**src/rtl/ir_fetch_queue.sv**
```systemverilog
// Instruction register queue for the multicycle core: a DEPTH-entry FIFO of fetched
// instruction words and their PCs. The head entry is decoded combinationally into
// register fields and a sign-extended immediate so the control/decode side never
// waits on a separate decode stage.
module ir_fetch_queue #(
  parameter int unsigned XLEN  = 32,
  parameter int unsigned DEPTH = 4,
  parameter int unsigned CNT_W = $clog2(DEPTH + 1)
) (
  input  logic             clk,
  input  logic             rst,
  input  logic             flush_i,

  input  logic             in_valid_i,
  output logic             in_ready_o,
  input  logic [31:0]      in_instr_i,
  input  logic [XLEN-1:0]  in_pc_i,

  output logic             out_valid_o,
  input  logic             out_ready_i,
  output logic [31:0]      out_instr_o,
  output logic [XLEN-1:0]  out_pc_o,

  output logic [6:0]       op_o,
  output logic [4:0]       rd_o,
  output logic [2:0]       funct3_o,
  output logic [4:0]       rs1_o,
  output logic [4:0]       rs2_o,
  output logic [6:0]       funct7_o,
  output logic [XLEN-1:0]  imm_o,
  output logic [2:0]       imm_fmt_o,

  output logic [CNT_W-1:0] count_o
);

  localparam int unsigned PtrW = $clog2(DEPTH);

  // Presented on the head outputs whenever the queue is empty (addi x0,x0,0).
  localparam logic [31:0] NopInstr = 32'h0000_0013;

  // Immediate format codes seen on imm_fmt_o.
  localparam logic [2:0] FmtNone = 3'd0;
  localparam logic [2:0] FmtI    = 3'd1;
  localparam logic [2:0] FmtS    = 3'd2;
  localparam logic [2:0] FmtB    = 3'd3;
  localparam logic [2:0] FmtU    = 3'd4;
  localparam logic [2:0] FmtJ    = 3'd5;

  // Major opcodes that select an immediate format.
  localparam logic [6:0] OpImm    = 7'b0010011;
  localparam logic [6:0] OpLoad   = 7'b0000011;
  localparam logic [6:0] OpJalr   = 7'b1100111;
  localparam logic [6:0] OpSystem = 7'b1110011;
  localparam logic [6:0] OpStore  = 7'b0100011;
  localparam logic [6:0] OpBranch = 7'b1100011;
  localparam logic [6:0] OpLui    = 7'b0110111;
  localparam logic [6:0] OpAuipc  = 7'b0010111;
  localparam logic [6:0] OpJal    = 7'b1101111;

  // Storage is deliberately left without reset; validity is tracked by count_q.
  logic [31:0]      instr_q [DEPTH];
  logic [XLEN-1:0]  pc_q    [DEPTH];

  logic [PtrW-1:0]  wr_ptr_q, wr_ptr_d;
  logic [PtrW-1:0]  rd_ptr_q, rd_ptr_d;
  logic [CNT_W-1:0] count_q,  count_d;

  logic             push;
  logic             pop;

  logic [31:0]      head_instr;
  logic signed [31:0] imm32;
  logic [2:0]       imm_fmt;

  // Handshake status depends on registered occupancy only, so a pop while full
  // does not open in_ready in the same cycle.
  assign in_ready_o  = (count_q != CNT_W'(DEPTH));
  assign out_valid_o = (count_q != '0);
  assign count_o     = count_q;

  assign push = in_valid_i && in_ready_o;
  assign pop  = out_valid_o && out_ready_i;

  // Next-state for pointers and occupancy; flush overrides any push or pop.
  always_comb begin
    wr_ptr_d = wr_ptr_q;
    rd_ptr_d = rd_ptr_q;
    count_d  = count_q;
    if (flush_i) begin
      wr_ptr_d = '0;
      rd_ptr_d = '0;
      count_d  = '0;
    end else begin
      // Pointers wrap naturally because DEPTH is a power of two.
      if (push) begin
        wr_ptr_d = wr_ptr_q + PtrW'(1);
      end
      if (pop) begin
        rd_ptr_d = rd_ptr_q + PtrW'(1);
      end
      case ({push, pop})
        2'b10:   count_d = count_q + CNT_W'(1);
        2'b01:   count_d = count_q - CNT_W'(1);
        default: count_d = count_q;
      endcase
    end
  end

  // Pointer and occupancy registers; async reset empties the queue immediately.
  always_ff @(posedge clk or posedge rst) begin
    if (rst) begin
      wr_ptr_q <= '0;
      rd_ptr_q <= '0;
      count_q  <= '0;
    end else begin
      wr_ptr_q <= wr_ptr_d;
      rd_ptr_q <= rd_ptr_d;
      count_q  <= count_d;
    end
  end

  // Entry storage write on an accepted push (a flush in the same cycle drops it).
  always_ff @(posedge clk) begin
    if (push && !flush_i) begin
      instr_q[wr_ptr_q] <= in_instr_i;
      pc_q[wr_ptr_q]    <= in_pc_i;
    end
  end

  // Head selection: substitute a NOP at PC 0 when nothing is queued.
  always_comb begin
    head_instr = NopInstr;
    out_pc_o   = '0;
    if (out_valid_o) begin
      head_instr = instr_q[rd_ptr_q];
      out_pc_o   = pc_q[rd_ptr_q];
    end
  end

  assign out_instr_o = head_instr;
  assign op_o        = head_instr[6:0];
  assign rd_o        = head_instr[11:7];
  assign funct3_o    = head_instr[14:12];
  assign rs1_o       = head_instr[19:15];
  assign rs2_o       = head_instr[24:20];
  assign funct7_o    = head_instr[31:25];

  // Immediate format and value; instr[31] is the sign bit for every format.
  always_comb begin
    imm_fmt = FmtNone;
    imm32   = '0;
    case (head_instr[6:0])
      OpImm, OpLoad, OpJalr, OpSystem: begin
        imm_fmt = FmtI;
        imm32   = {{20{head_instr[31]}}, head_instr[31:20]};
      end
      OpStore: begin
        imm_fmt = FmtS;
        imm32   = {{20{head_instr[31]}}, head_instr[31:25], head_instr[11:7]};
      end
      OpBranch: begin
        imm_fmt = FmtB;
        imm32   = {{19{head_instr[31]}}, head_instr[31], head_instr[7],
                   head_instr[30:25], head_instr[11:8], 1'b0};
      end
      OpLui, OpAuipc: begin
        imm_fmt = FmtU;
        imm32   = {head_instr[31:12], 12'b0};
      end
      OpJal: begin
        imm_fmt = FmtJ;
        imm32   = {{11{head_instr[31]}}, head_instr[31], head_instr[19:12],
                   head_instr[20], head_instr[30:21], 1'b0};
      end
      default: begin
        imm_fmt = FmtNone;
        imm32   = '0;
      end
    endcase
  end

  // Size cast of the signed value sign-extends to XLEN.
  assign imm_o     = XLEN'(imm32);
  assign imm_fmt_o = imm_fmt;

endmodule

```
**config.mk**
```make
export PLATFORM = asap7
export DESIGN_NAME = ir_fetch_queue
export DESIGN_NICKNAME = d
export VERILOG_FILES = /design/src/rtl/ir_fetch_queue.sv
export SDC_FILE = /design/constraint.sdc
export NUM_CORES = 1
export LEC_CHECK = 0
export ABC_AREA = 1
export CELL_PAD_IN_SITES_DETAIL_PLACEMENT = 1
export CELL_PAD_IN_SITES_GLOBAL_PLACEMENT = 2
export CORE_UTILIZATION = 45
export CORNER = WC
export DETAILED_ROUTE_END_ITERATION = 8
export DONT_BUFFER_PORTS = 1
export PLACE_DENSITY = 0.9
export SYNTH_ARGS = -nofsm -noshare
export SYNTH_HDL_FRONTEND = slang
export SYNTH_SLANG_ARGS = --single-unit
```
**constraint.sdc**
```tcl
# times in ps, capacitances in fF
create_clock -name clk -period 1570 [get_ports clk]
set_input_delay 157 -clock clk [delete_from_list [all_inputs] [get_ports clk]]
set_output_delay 157 -clock clk [all_outputs]
set_load 10 [all_outputs]
```
# Word-level counts from Yosys, hierarchy flattened
# Memories as Yosys holds them, arrays and structs flattened.
# Cells that the tools add are included.
# W data, S select, Z words.
[word_totals]
regBits = 7
output_inout_bits = 136
ram_bits = 256
memories = 2
word_cells = 43
[mem_list]
columns = ["name", "depth", "word_bits", "rd", "rd_ports_with_merged_regs", "write_ports", "line", "text"]
rows = [
  ["instr_q", 4, 32, 1, 0, 1, "61", "logic [31:0] instr_q [DEPTH];"],
  ["pc_q", 4, 32, 1, 0, 1, "62", "logic [XLEN-1:0] pc_q [DEPTH];"],
]
[classes]
n_mux = 12
addsub = 4
reduce_logical = 10
eq_ne = 12
[op_table]
columns = ["op", "count"]
rows = [
  ["$pmux W32 S5", 1],
  ["$mux W32", 2],
  ["$eq A7 B7 Y1 const B", 4],
  ["$pmux W3 S5", 1],
  ["$eq A7 B5 Y1 const B", 2],
  ["$eq A7 B6 Y1 const B", 2],
  ["$mux W2", 4],
  ["$eq A7 B2 Y1 const B", 1],
  ["$pmux W3 S2", 1],
  ["$reduce_bool A3 Y1", 2],
  ["$add A2 B1 Y2 const B", 2],
  ["$reduce_bool A2 Y1", 2],
  ["$reduce_or A4 Y1", 1],
  ["$add A3 B1 Y3 const B", 1],
  ["$logic_and A1 B1 Y1", 3],
  ["$mux W3", 1],
  ["$ne A3 B3 Y1 const B", 1],
  ["$sub A3 B1 Y3 const B", 1],
  ["$eq A2 B1 Y1 const B", 1],
  ["$eq A2 B2 Y1 const B", 1],
  ["$mux W1", 2],
  ["$reduce_or A2 Y1", 1],
  ["$logic_not A1 Y1", 1],
]

# Logic depth before layout (Yosys ltp)
# Gate-level depths: netlist (run 1).
[logic_depth]
depth_word = 5
mapped_depth = 12
mapped_depth_nobuf = 11

# Least setup slack after synthesis (run 1)
# OpenSTA, ideal clock, no wires.
[synth_timing]
path_type = "register to output"
startpoint = "reg count_q[0] (netlist: count_o[0])"
endpoint = "out imm_o[12]"
path_stages_with_launch = 10
path_slack_ps = 816.3
required_ps = 1413.0
arrival_time_ps = 596.7
path_buffers = 1
path_cell_list = "DFFASRHQNx1 -> NAND3x2 -> INVx1 -> NOR3x1 -> NOR2x1 -> NAND2x1 -> NOR2x1 -> OAI21x1 -> BUFx5 -> NAND3x1"
[synth_between]
elab_chain_cells = 5
word_cells_on_any_way = 14
[synth_lines]
columns = ["item", "line", "text"]
rows = [
  ["start: declaration", "66", "logic [CNT_W-1:0] count_q, count_d;"],
  ["start signal: assignment", "118", "count_q <= count_d;"],
  ["$reduce_bool A3 Y1 *", "78", "assign out_valid_o = (count_q != '0);"],
  ["$mux W32 *", "134", "if (out_valid_o) begin"],
  ["net op_o[3]", "24", "output logic [6:0] op_o,"],
  ["$eq A7 B5 Y1 (tied with other cells)", "152", "case (head_instr[6:0])"],
  ["$reduce_or A4 Y1 / $reduce_or A2 Y1 (equally long branches)", "152", ""],
  ["$pmux W32 S5 *", "152", ""],
  ["end: declaration", "30", "output logic [XLEN-1:0] imm_o,"],
]
# Mark *: on every way through the listed nets, which the timed path passes. The rest lies on a longest branch.

# Worst setup path after layout (run 1)
[layout_timing]
startpoint = "reg count_q[0] (netlist: count_o[0])"
endpoint = "out imm_o[27]"
[layout_between]
elab_chain_cells = 5
word_cells_on_any_way = 14
[layout_lines]
columns = ["item", "line", "text"]
rows = [
  ["$reduce_bool A3 Y1 *", "78", ""],
  ["net out_valid_o", "19", "output logic out_valid_o,"],
  ["$mux W32 *", "134", ""],
  ["net op_o[3]", "24", ""],
  ["$eq A7 B5 Y1 (tied with other cells)", "152", ""],
  ["$reduce_or A4 Y1 / $reduce_or A2 Y1 (equally long branches)", "152", ""],
  ["$pmux W32 S5 *", "152", ""],
]
# Marks and branches as above.

==> results of run 1 <==
==> power by group through the flow <==
stage / registers [W] / logic (W) / clock network [W]
floorplan: 0.000340 / 0.000561 / 0
global placement: 0.000346 / 0.000585 / 0
detailed placement: 0.000347 / 0.000588 / 0
CTS: 0.000342 / 0.000590 / 0.000124
global route: 0.000347 / 0.000607 / 0.000130
finish: 0.000341 / 0.000584 / 0.000122
==> worst register-to-register path, stage delays in order (launching register included) <==
cell and delay, ps:
DFFASRHQNx1 113, INVx1 119, NAND2x2 78, NAND2x1 81, OR4x1 45, BUFx5 108
BUFx2 171, OA21x2 81
==> metal layers <==
metal | part of all wire (%) | GRT usage, %
M2 | 41 | 21.1
M3 | 45 | 18.2
M4 | 10 | 4.02
M5 | 4.0 | 2.53
M6 | 0 | 0
M7 | 0 | 0
==> placed cells by master (no fill, tap or decap), types with 4 or more instances in the layout <==
| cell type | instances |
|---|---|
| AO21x1 | 411 |
| DFFHQNx1 | 256 |
| NOR2x1 | 232 |
| NAND2x1 | 113 |
| AOI21x1 | 75 |
| OA21x2 | 73 |
| INVx1 | 42 |
| OAI21x1 | 42 |
| BUFx2 | 42 |
| BUFx8 | 30 |
| NAND3x1 | 13 |
| NAND3x2 | 12 |
| DFFASRHQNx1 | 7 |
| TIEHIx1 | 7 |
| AND3x1 | 6 |
| OR2x2 | 5 |
| BUFx4 | 5 |
| INVx3 | 5 |
| BUFx5 | 5 |
| AND2x2 | 4 |
| NAND2x2 | 4 |
| NOR2x2 | 4 |
| NOR3x1 | 4 |
==> per-stage QoR <==
step,util (%),cells
detailed placement,44.7,1518
finish,46.5,1576
CTS,46.5,1576
global route,46.5,1576
floorplan,-,1482
global placement,44.7,1518
==> worst min-delay path by stage <==
stage                     start     endpoint  cells past startpoint
CTS                         rst   count_o[2]                      1
finish                      rst   count_o[2]                      1
detailed placement  pc_q[0][20]  pc_q[0][20]                      2
floorplan            pc_q[0][0]   pc_q[0][0]                      2
global route                rst   count_o[2]                      1
global placement    pc_q[0][25]  pc_q[0][25]                      2
==> registers in the layout, indices dropped and copies added (netlist names) <==
register,cells
count_o,3
instr_q,128
pc_q,128
rd_ptr_q,2
wr_ptr_q,2
==> cell type report <==
type	instances	area [um2]
tie	7	0.306
sequential	263	77.3
clock inverter	5	0.365
timing repair buffer	41	3.97
inverter	47	2.38
clock buffer	53	7.33
tap	150	4.37
multi-input combinational	1010	97.3
fill	2605	222
==> logic make-up after synthesis <==
kind of cell | after synthesis
buffers and inverters | 202
AO/OA/AOI/OAI | 609
AND/OR/NAND/NOR | 401
flip-flops | 263
other | 1
==> reports/metrics.csv, run 1 <==
metric,value,unit
max-slew violation count,0,
initial core utilization,45.8,%
final worst-path cycle share,79.2,%
M4 wire len,412,um
Area after DPL,186,um2
GRT Resource Usage Total,9.36,%
post-CTS setup buffers,0,
post-synthesis adder-cell area fraction,0,%
largest family of logic cells by synthesized area,compound AO/OA/AOI/OAI gates,
Post-Route WL,4000,um
vias in the first global route,11600,
setup TNS,0,ps
DRC viols,0,
Synth top area share,39.3,%
die area,509,um2
Via density,7.65,
"Buf+Inv Stages, Crit Path",3,
Tot Pwr,0.00105,W
synth unique cells,33,
CTS max path bufs,3,
capture point of the critical path,imm_o[27],
synth warn,1,
post-synthesis simple-gate area fraction,20.6,%
Top Ports,205,
# Max-Cap Violations,0,
die height,22.6,um
cell taking the most area after synthesis,DFFHQNx1,
post-synthesis register bit count,263,
Worst Skew,9.11,ps
Clk pwr share,11.7,%
r2r setup slk,752,ps
area delta synth->final,1.69,%
Stages on worst setup path,10,
CTS Buf Count,35,
Hold Path Class,input port to asynchronous set/reset pin,
Comb power frac,55.8,%
share of layout cells above drive strength 1,14.7,%
Total Nets Final,1474,
WL M3,1810,um
n_diodes,0,
crit-path max cell delay,147,ps
PostCTS Resize Cnt,0,
GR Overflow Total,0,
Seq pwr share,32.6,%
Max rail drop VDD,0.00221,V
Netlist Area Pre-Place,190,um2
leakage power,2130,nW
Crit. End Element,primary output,
async set-reset flop share out of synthesis,2.66,%
post-synthesis compound-gate area fraction,30.5,%
DR iter-0 viols,195,
post-synthesis sequential area ratio,40.7,%
crit-path max FO,33,
final setup fails,0,
Routability Congestion,0.524,
H-tree levels,2,
startpoint types,register,
most common cell in the netlist,AO21x1,
"Critical Path, Cell by Cell",NAND3x2 -> INVx4 -> NOR3x1 -> BUFx2 -> NOR2x1 -> NAND2x1 -> NOR2x1 -> OAI21x1 -> BUFx2 -> NAND3x2,
Top delay family on crit path,buffers and inverters,
Period minus WS final,1244,ps
Core Box Area,416,um2
Place WS,454,ps
Clock transition at path regs,24,ps
DRT M2 WL,1620,um
final setup margin,327,ps
actual slew at the worst max-slew pin,246,ps
Die W,22.6,um
worst hold margin,20.8,ps
unrepaired setup endpoints after global routing,no,
Final Cell Area,193,um2
Reg2Reg Depth,7,
per-cell routed wire length,2.54,um
r2r startpoint,count_o[2],
CTS tree,built,
worst endpoint required time,1413,ps
detailed placer's ending HPWL,2540,um
Sink Count,263,
"top cells by count, synth","AO21x1 (411), DFFHQNx1 (256), NOR2x1 (232)",
Post-DRT Antenna Nets,0,
count of input and output buffers,0,
Rows,75,
Worst Path Arrival,1087,ps
Worst setup startpoint,count_o[0],
Root Driver,BUFx4,
ys flop type,DFFHQNx1,
FF-to-FF End,instr_q[0][19],
Internal,0.000530,W
Net Sw Power,0.000516,W
status,finished clean,
CTS Hold Bufs,0,
Pre-Repair DR Iteration Count,4,
critical path type,register to primary output,
DR vias,12000,
Synth Instances,1476,
syn_area_per_cell,0.129,um2
largest net degree at the start of global routing,127,
Rel. slew slack,23.0,%
synth top area cells,"DFFHQNx1 (39%), AO21x1 (19%), NOR2x1 (11%)",
first-pass GRT wire length,6160,um
fmax,804,MHz
XOR/XNOR Fraction of Synth Area,0,%
critical path's slowest cell,BUFx2,
Final Hold Vio Count,0,
PwrDens,5420,nW/um2
switch share,49.2,%
worst skew pair latency,136,ps
Note: power is estimated with default switching activity, not from simulation.
==> inputs of run 2 (changes only) <==
--- a/config.mk
+++ b/config.mk
@@ -8,11 +8,11 @@
 export ABC_AREA = 1
 export CELL_PAD_IN_SITES_DETAIL_PLACEMENT = 1
 export CELL_PAD_IN_SITES_GLOBAL_PLACEMENT = 2
-export CORE_UTILIZATION = 45
+export CORE_UTILIZATION = 37
 export CORNER = WC
 export DETAILED_ROUTE_END_ITERATION = 8
 export DONT_BUFFER_PORTS = 1
-export PLACE_DENSITY = 0.9
+export PLACE_DENSITY = 0.79
 export SYNTH_ARGS = -nofsm -noshare
 export SYNTH_HDL_FRONTEND = slang
 export SYNTH_SLANG_ARGS = --single-unit
==> constraint.sdc (replaced) <==
# times in ps, capacitances in fF
create_clock -name clk -period 1086 [get_ports clk]
set_input_delay 108.6 -clock clk [delete_from_list [all_inputs] [get_ports clk]]
set_output_delay 108.6 -clock clk [all_outputs]
set_load 10 [all_outputs]
==> reports/metrics.csv, run 2 (same netlist as run 1, synthesis figures left out) <==
metric,value,unit,change
"Critical Path, Cell by Cell",BUFx6f -> NOR2x1 -> INVx1 -> AOI21x1 -> OAI21x1 -> NOR2x1 -> NAND2x1 -> NOR2x2 -> OAI21x1 -> BUFx2 -> NAND3x2,,
per-cell routed wire length,2.55,um,+0.40%
Rel. slew slack,7.88,%,-15 points
Top delay family on crit path,simple AND/OR/NAND/NOR gates,,
setup TNS,0,ps,unchanged
final setup fails,0,,unchanged
Die W,24.7,um,+9.4%
Tot Pwr,0.00152,W,+45%
Post-Route WL,4190,um,+4.5%
Rows,83,,+11%
# Max-Cap Violations,0,,unchanged
Net Sw Power,0.000752,W,+46%
CTS tree,built,,
"commonest non-fill, non-tap cell in the layout",AO21x1,,
Seq pwr share,32.4,%,-0.2 points
crit-path max FO,82,,+150%
Clk pwr share,11.5,%,-0.2 points
count of input and output buffers,0,,unchanged
worst hold margin,6.47,ps,-14.3 ps
leakage power,2200,nW,+3.3%
most frequent cells in the layout,"AO21x1 (411), DFFHQNx1 (256), NOR2x1 (232), NAND2x1 (113), BUFx2 (109)",,
status,finished clean,,
unrepaired setup endpoints after global routing,no,,
"Buf+Inv Stages, Crit Path",3,,unchanged
critical path's slowest cell,DFFASRHQNx1,,
fmax,960,MHz,
actual slew at the worst max-slew pin,295,ps,+48.5 ps
worst skew pair latency,122,ps,-15 ps
Worst Skew,11.5,ps,+2.44 ps
final worst-path cycle share,96.0,%,
Pre-Repair DR Iteration Count,3,,-1
GRT Resource Usage Total,8.10,%,-1.3 points
Period minus WS final,1042,ps,
DR vias,12300,,+1.8%
Total Nets Final,1534,,+4.1%
area delta synth->final,4.23,%,
share of layout cells above drive strength 1,17.6,%,+2.9 points
switch share,49.5,%,+0.24 points
H-tree levels,1,,-1
CTS Buf Count,17,,-51%
Via density,7.48,,-2.2%
Core Box Area,507,um2,+22%
CTS max path bufs,3,,unchanged
placed cell count,1538,,+1.3%
n_diodes,0,,unchanged
Routability Congestion,0.539,,+2.9%
worst endpoint required time,977,ps,-436 ps
Max rail drop VDD,0.00189,V,-15%
detailed placer's ending HPWL,2620,um,+3.2%
Crit. End Element,primary output,,
fin cells,1641,,+4.1%
crit-path max cell delay,134,ps,-12 ps
Post-DRT Antenna Nets,0,,unchanged
first-pass GRT wire length,6410,um,+4.0%
initial core utilization,37.5,%,-8.3 points
startpoint types,register,,
Clock transition at path regs,23,ps,about the same
Worst Path Arrival,933,ps,-153 ps
Top Ports,205,,unchanged
DRC viols,0,,unchanged
filler instances,2987,,+15%
die area,609,um2,+20%
Area after DPL,186,um2,+0.19%
Final Hold Vio Count,0,,unchanged
Hold Path Class,input port to asynchronous set/reset pin,,
Final Cell Area,198,um2,+2.5%
Internal,0.000765,W,+44%
Comb power frac,56.1,%,+0.3 points
Sink Count,263,,unchanged
max-slew violation count,0,,unchanged
vias in the first global route,11600,,-0.060%
GR Overflow Total,0,,unchanged
critical path type,register to primary output,,
largest net degree at the start of global routing,98,,-23%
die height,24.7,um,+9.4%
Root Driver,BUFx8,,
PwrDens,7670,nW/um2,+41%
DR iter-0 viols,273,,+40%
-- run 2: power groups by stage --
stage / combinational, W / sequential (W) / clock, W
2_1_floorplan: 0.000810 / 0.000492 / 0
3_3_place_gp: 0.000841 / 0.000499 / 0
3_5_place_dp: 0.000846 / 0.000500 / 0
4_1_cts: 0.000854 / 0.000493 / 0.000179
5_1_grt: 0.000886 / 0.000499 / 0.000186
6_report: 0.000852 / 0.000492 / 0.000175
-- run 2: worst register-to-register path, stage delays in order (launching register included) --
cell         delay, ps
DFFASRHQNx1        107
INVx1               99
NAND2x2            108
NAND2x1             70
NOR2x2              34
AND3x1             125
BUFx6f             114
NOR2x1              83
AO21x1              40
-- run 2: metrics by stage --
stage	util, %	setup WS (ps)
after floorplan	-	381
after global placement	36.7	165
after detailed placement	36.7	162
after CTS	38.9	29.2
after global routing	39.1	3.83
final	39.1	43.9
-- run 2: timing repair --
item | in CTS | in global routing
gates resized for setup | 0 | 1
hold buffers | 66 | 0
hold endpoints to repair | 265 | 0
setup endpoints to repair | 0 | 11
setup buffers | 0 | 8
-- run 2: cell type report --
type                    instances  area, um2  share of cell area, %
multi-input cells            1010       97.5                   49.2
repair buffers                119       9.24                   4.66
clock inverters                 3      0.219                  0.110
clock buffers                  26       6.43                   3.24
well taps                     166       4.84                   2.44
tie cells                       7      0.306                  0.154
flip-flops and latches        263       77.3                   39.0
inverters                      47       2.38                   1.20
-- run 2: per-layer routing --
layer | up-vias | wire length (um) | global-route usage [%]
M7 | - | 0 | 0
M6 | 0 | 0 | 0
M5 | 0 | 107 | 1.52
M4 | 136 | 370 | 3.10
M3 | 495 | 1930 | 15.9
M2 | 6786 | 1780 | 19.0
M1 | 4850 | - | -
-- run 2: path summary, 6_finish.rpt --
path,slack (ps),startpoint,endpoint,cells after the start
min in group clk,8,flush_i,wr_ptr_q[0],2
max in group asynchronous,1048,rst,wr_ptr_q[0],2
hold reg to reg,96,pc_q[0][19],pc_q[0][19],2
hold / removal,6,rst,count_o[1],2
setup / recovery,44,rd_ptr_q[0],imm_o[30],11
setup reg to reg,290,count_o[2],pc_q[2][4],8
==> inputs of run 3 (changes only) <==
--- a/config.mk
+++ b/config.mk
@@ -12,7 +12,7 @@
 export CORNER = WC
 export DETAILED_ROUTE_END_ITERATION = 8
 export DONT_BUFFER_PORTS = 1
-export PLACE_DENSITY = 0.79
+export PLACE_DENSITY = 0.89
 export SYNTH_ARGS = -nofsm -noshare
 export SYNTH_HDL_FRONTEND = slang
 export SYNTH_SLANG_ARGS = --single-unit
==> reports/metrics.csv, run 3 (same netlist as run 1, synthesis figures left out) <==
metric,value,unit,change
status,finished clean,,
fmax,952,MHz,-0.82%
final setup margin,35.3,ps,-8.62 ps
r2r startpoint,count_o[2],,
Crit. End Element,primary output,,
Post-Route WL,4130,um,-1.3%
Reg2Reg Depth,8,,unchanged
Die W,24.7,um,unchanged
Area after DPL,186,um2,about the same
die height,24.7,um,unchanged
final worst-path cycle share,96.7,%,+0.79 points
n_diodes,0,,unchanged
critical path type,register to primary output,,
Max rail drop VDD,0.00183,V,-3.4%
Core Box Area,507,um2,unchanged
share of layout cells above drive strength 1,16.8,%,-0.74 points
GRT Resource Usage Total,7.99,%,-0.10 points
Final Hold Vio Count,0,,unchanged
Routability Congestion,0.556,,+3.2%
startpoint types,register,,
post-layout util,38.8,%,-0.25 points
worst endpoint required time,977,ps,about the same
Total Nets Final,1526,,-0.52%
max-slew violation count,0,,unchanged
unrepaired setup endpoints after global routing,yes,,
Sink Count,263,,unchanged
Period minus WS final,1051,ps,+8.62 ps
PwrDens,7630,nW/um2,-0.49%
detailed placer's ending HPWL,2680,um,+2.0%
leakage power,2180,nW,-1.3%
PostCTS Resize Cnt,0,,unchanged
cell mode on critical path,OAI21x1,,
Place WS,158,ps,-4.06 ps
FF-to-FF End,pc_q[1][3],,
Final Cell Area,197,um2,-0.64%
"Buf+Inv Stages, Crit Path",3,,unchanged
H-tree levels,1,,unchanged
count of input and output buffers,0,,unchanged
area delta synth->final,3.57,%,
DR vias,12300,,-0.098%
CTS tree,built,,
crit-path max cell delay,133,ps,about the same
critical path's slowest cell,NAND3x1,,
Via density,7.52,,+0.64%
largest net degree at the start of global routing,81,,-17%
r2r setup slk,297,ps,+7 ps
"commonest non-fill, non-tap cell in the layout",AO21x1,,
"Critical Path, Cell by Cell",NAND3x2 -> BUFx2 -> OAI21x1 -> INVx2 -> OAI21x1 -> BUFx3 -> NAND3x1,,
first-pass GRT wire length,6390,um,-0.27%
Hold Path Class,input port to asynchronous set/reset pin,,
setup TNS,0,ps,unchanged
Root Driver,BUFx8,,
Clock transition at path regs,22,ps,about the same
final setup fails,0,,unchanged
Top Ports,205,,unchanged
DR iter-0 viols,176,,-36%
per-cell routed wire length,2.54,um,-0.56%
initial core utilization,37.5,%,unchanged
Post-DRT Antenna Nets,0,,unchanged
GR Overflow Total,0,,unchanged
die area,609,um2,unchanged
Pre-Repair DR Iteration Count,4,,+1
vias in the first global route,11700,,+1.2%
Rows,83,,unchanged
DRC viols,0,,unchanged
actual slew at the worst max-slew pin,292,ps,-2.45 ps
Worst Skew,11.1,ps,-0.410 ps
crit-path max FO,21,,-74%
most frequent cells in the layout,"AO21x1 (411), DFFHQNx1 (256), NOR2x1 (232), NAND2x1 (113), BUFx2 (99)",,
CTS Buf Count,17,,unchanged
CTS max path bufs,3,,unchanged
Tot Pwr,0.00150,W,-1.1%
worst skew pair latency,120,ps,-2 ps
Worst Path Arrival,942,ps,+9 ps
Top delay family on crit path,buffers and inverters,,
# Max-Cap Violations,0,,unchanged
Rel. slew slack,8.65,%,+0.76 points
run 3: cell count changes in the layout (fill, tap and decap cells not counted):
cell | before | now
NAND3x1 | 12 | 13
BUFx2 | 109 | 99
CKINVDCx8 | 0 | 1
NAND3x2 | 13 | 12
BUFx10 | 2 | 1
BUFx5 | 7 | 6
INVx3 | 3 | 1
BUFx3 | 3 | 5
BUFx24 | 1 | 0
run 3: cell type report:
cell class / count / area (um2)
clock buffer: 23 / 5.72
clock inverter: 2 / 0.394
fill: 2909 / 310
inverter: 47 / 2.38
multi-input combinational: 1010 / 97.3
sequential: 263 / 77.3
tap: 166 / 4.84
tie: 7 / 0.306
timing repair buffer: 111 / 8.65
run 3: what timing repair did:
| action | CTS | global route |
|---|---|---|
| endpoints found under the setup margin | 0 | 5 |
| setup buffers | 0 | 0 |
| hold buffers | 66 | 1 |
| endpoints found under the hold margin | 265 | 1 |
run 3: power by group:
group	internal [W]	total, W	switching [W]
Clock	0.0000856	0.000162	0.0000762
Sequential	0.000418	0.000493	0.0000748
Combinational	0.000248	0.000847	0.000598
run 3: worst reg2reg max path: stages, from the launching register on:
cell	delay, ps
DFFASRHQNx1	107
INVx1	95
NAND2x2	102
NAND2x1	66
NOR2x2	33
AND3x1	116
BUFx3	146
NOR2x1	69
AO21x1	41
run 3: how the worst max path moves through the flow:
stage	startpoint	end	depth (start not counted)
2_1_floorplan	count_o[0]	imm_o[12]	9
3_3_place_gp	rd_ptr_q[0]	imm_o[16]	11
3_5_place_dp	count_o[0]	imm_o[17]	7
4_1_cts	count_o[0]	imm_o[17]	7
5_1_grt	count_o[0]	imm_o[17]	7
6_report	count_o[0]	imm_o[17]	7
run 3: routing by layer:
metal | up-vias | wire (um) | GRT usage (%) | part of all wire [%]
M7 | - | 0 | 0 | 0
M6 | 0 | 0 | 0 | 0
M5 | 0 | 90 | 1.38 | 2.2
M4 | 105 | 374 | 2.64 | 9.1
M3 | 555 | 1960 | 16.0 | 47
M2 | 6764 | 1710 | 18.9 | 41
M1 | 4831 | - | - | -
run 3: stage by stage:
step                      hold slack [ps]  std cells
after floorplan                      94.0       1482
after global placement               95.9       1537
after detailed placement             96.0       1537
after CTS                            3.32       1628
after global routing                0.745       1629
final                                6.48       1629
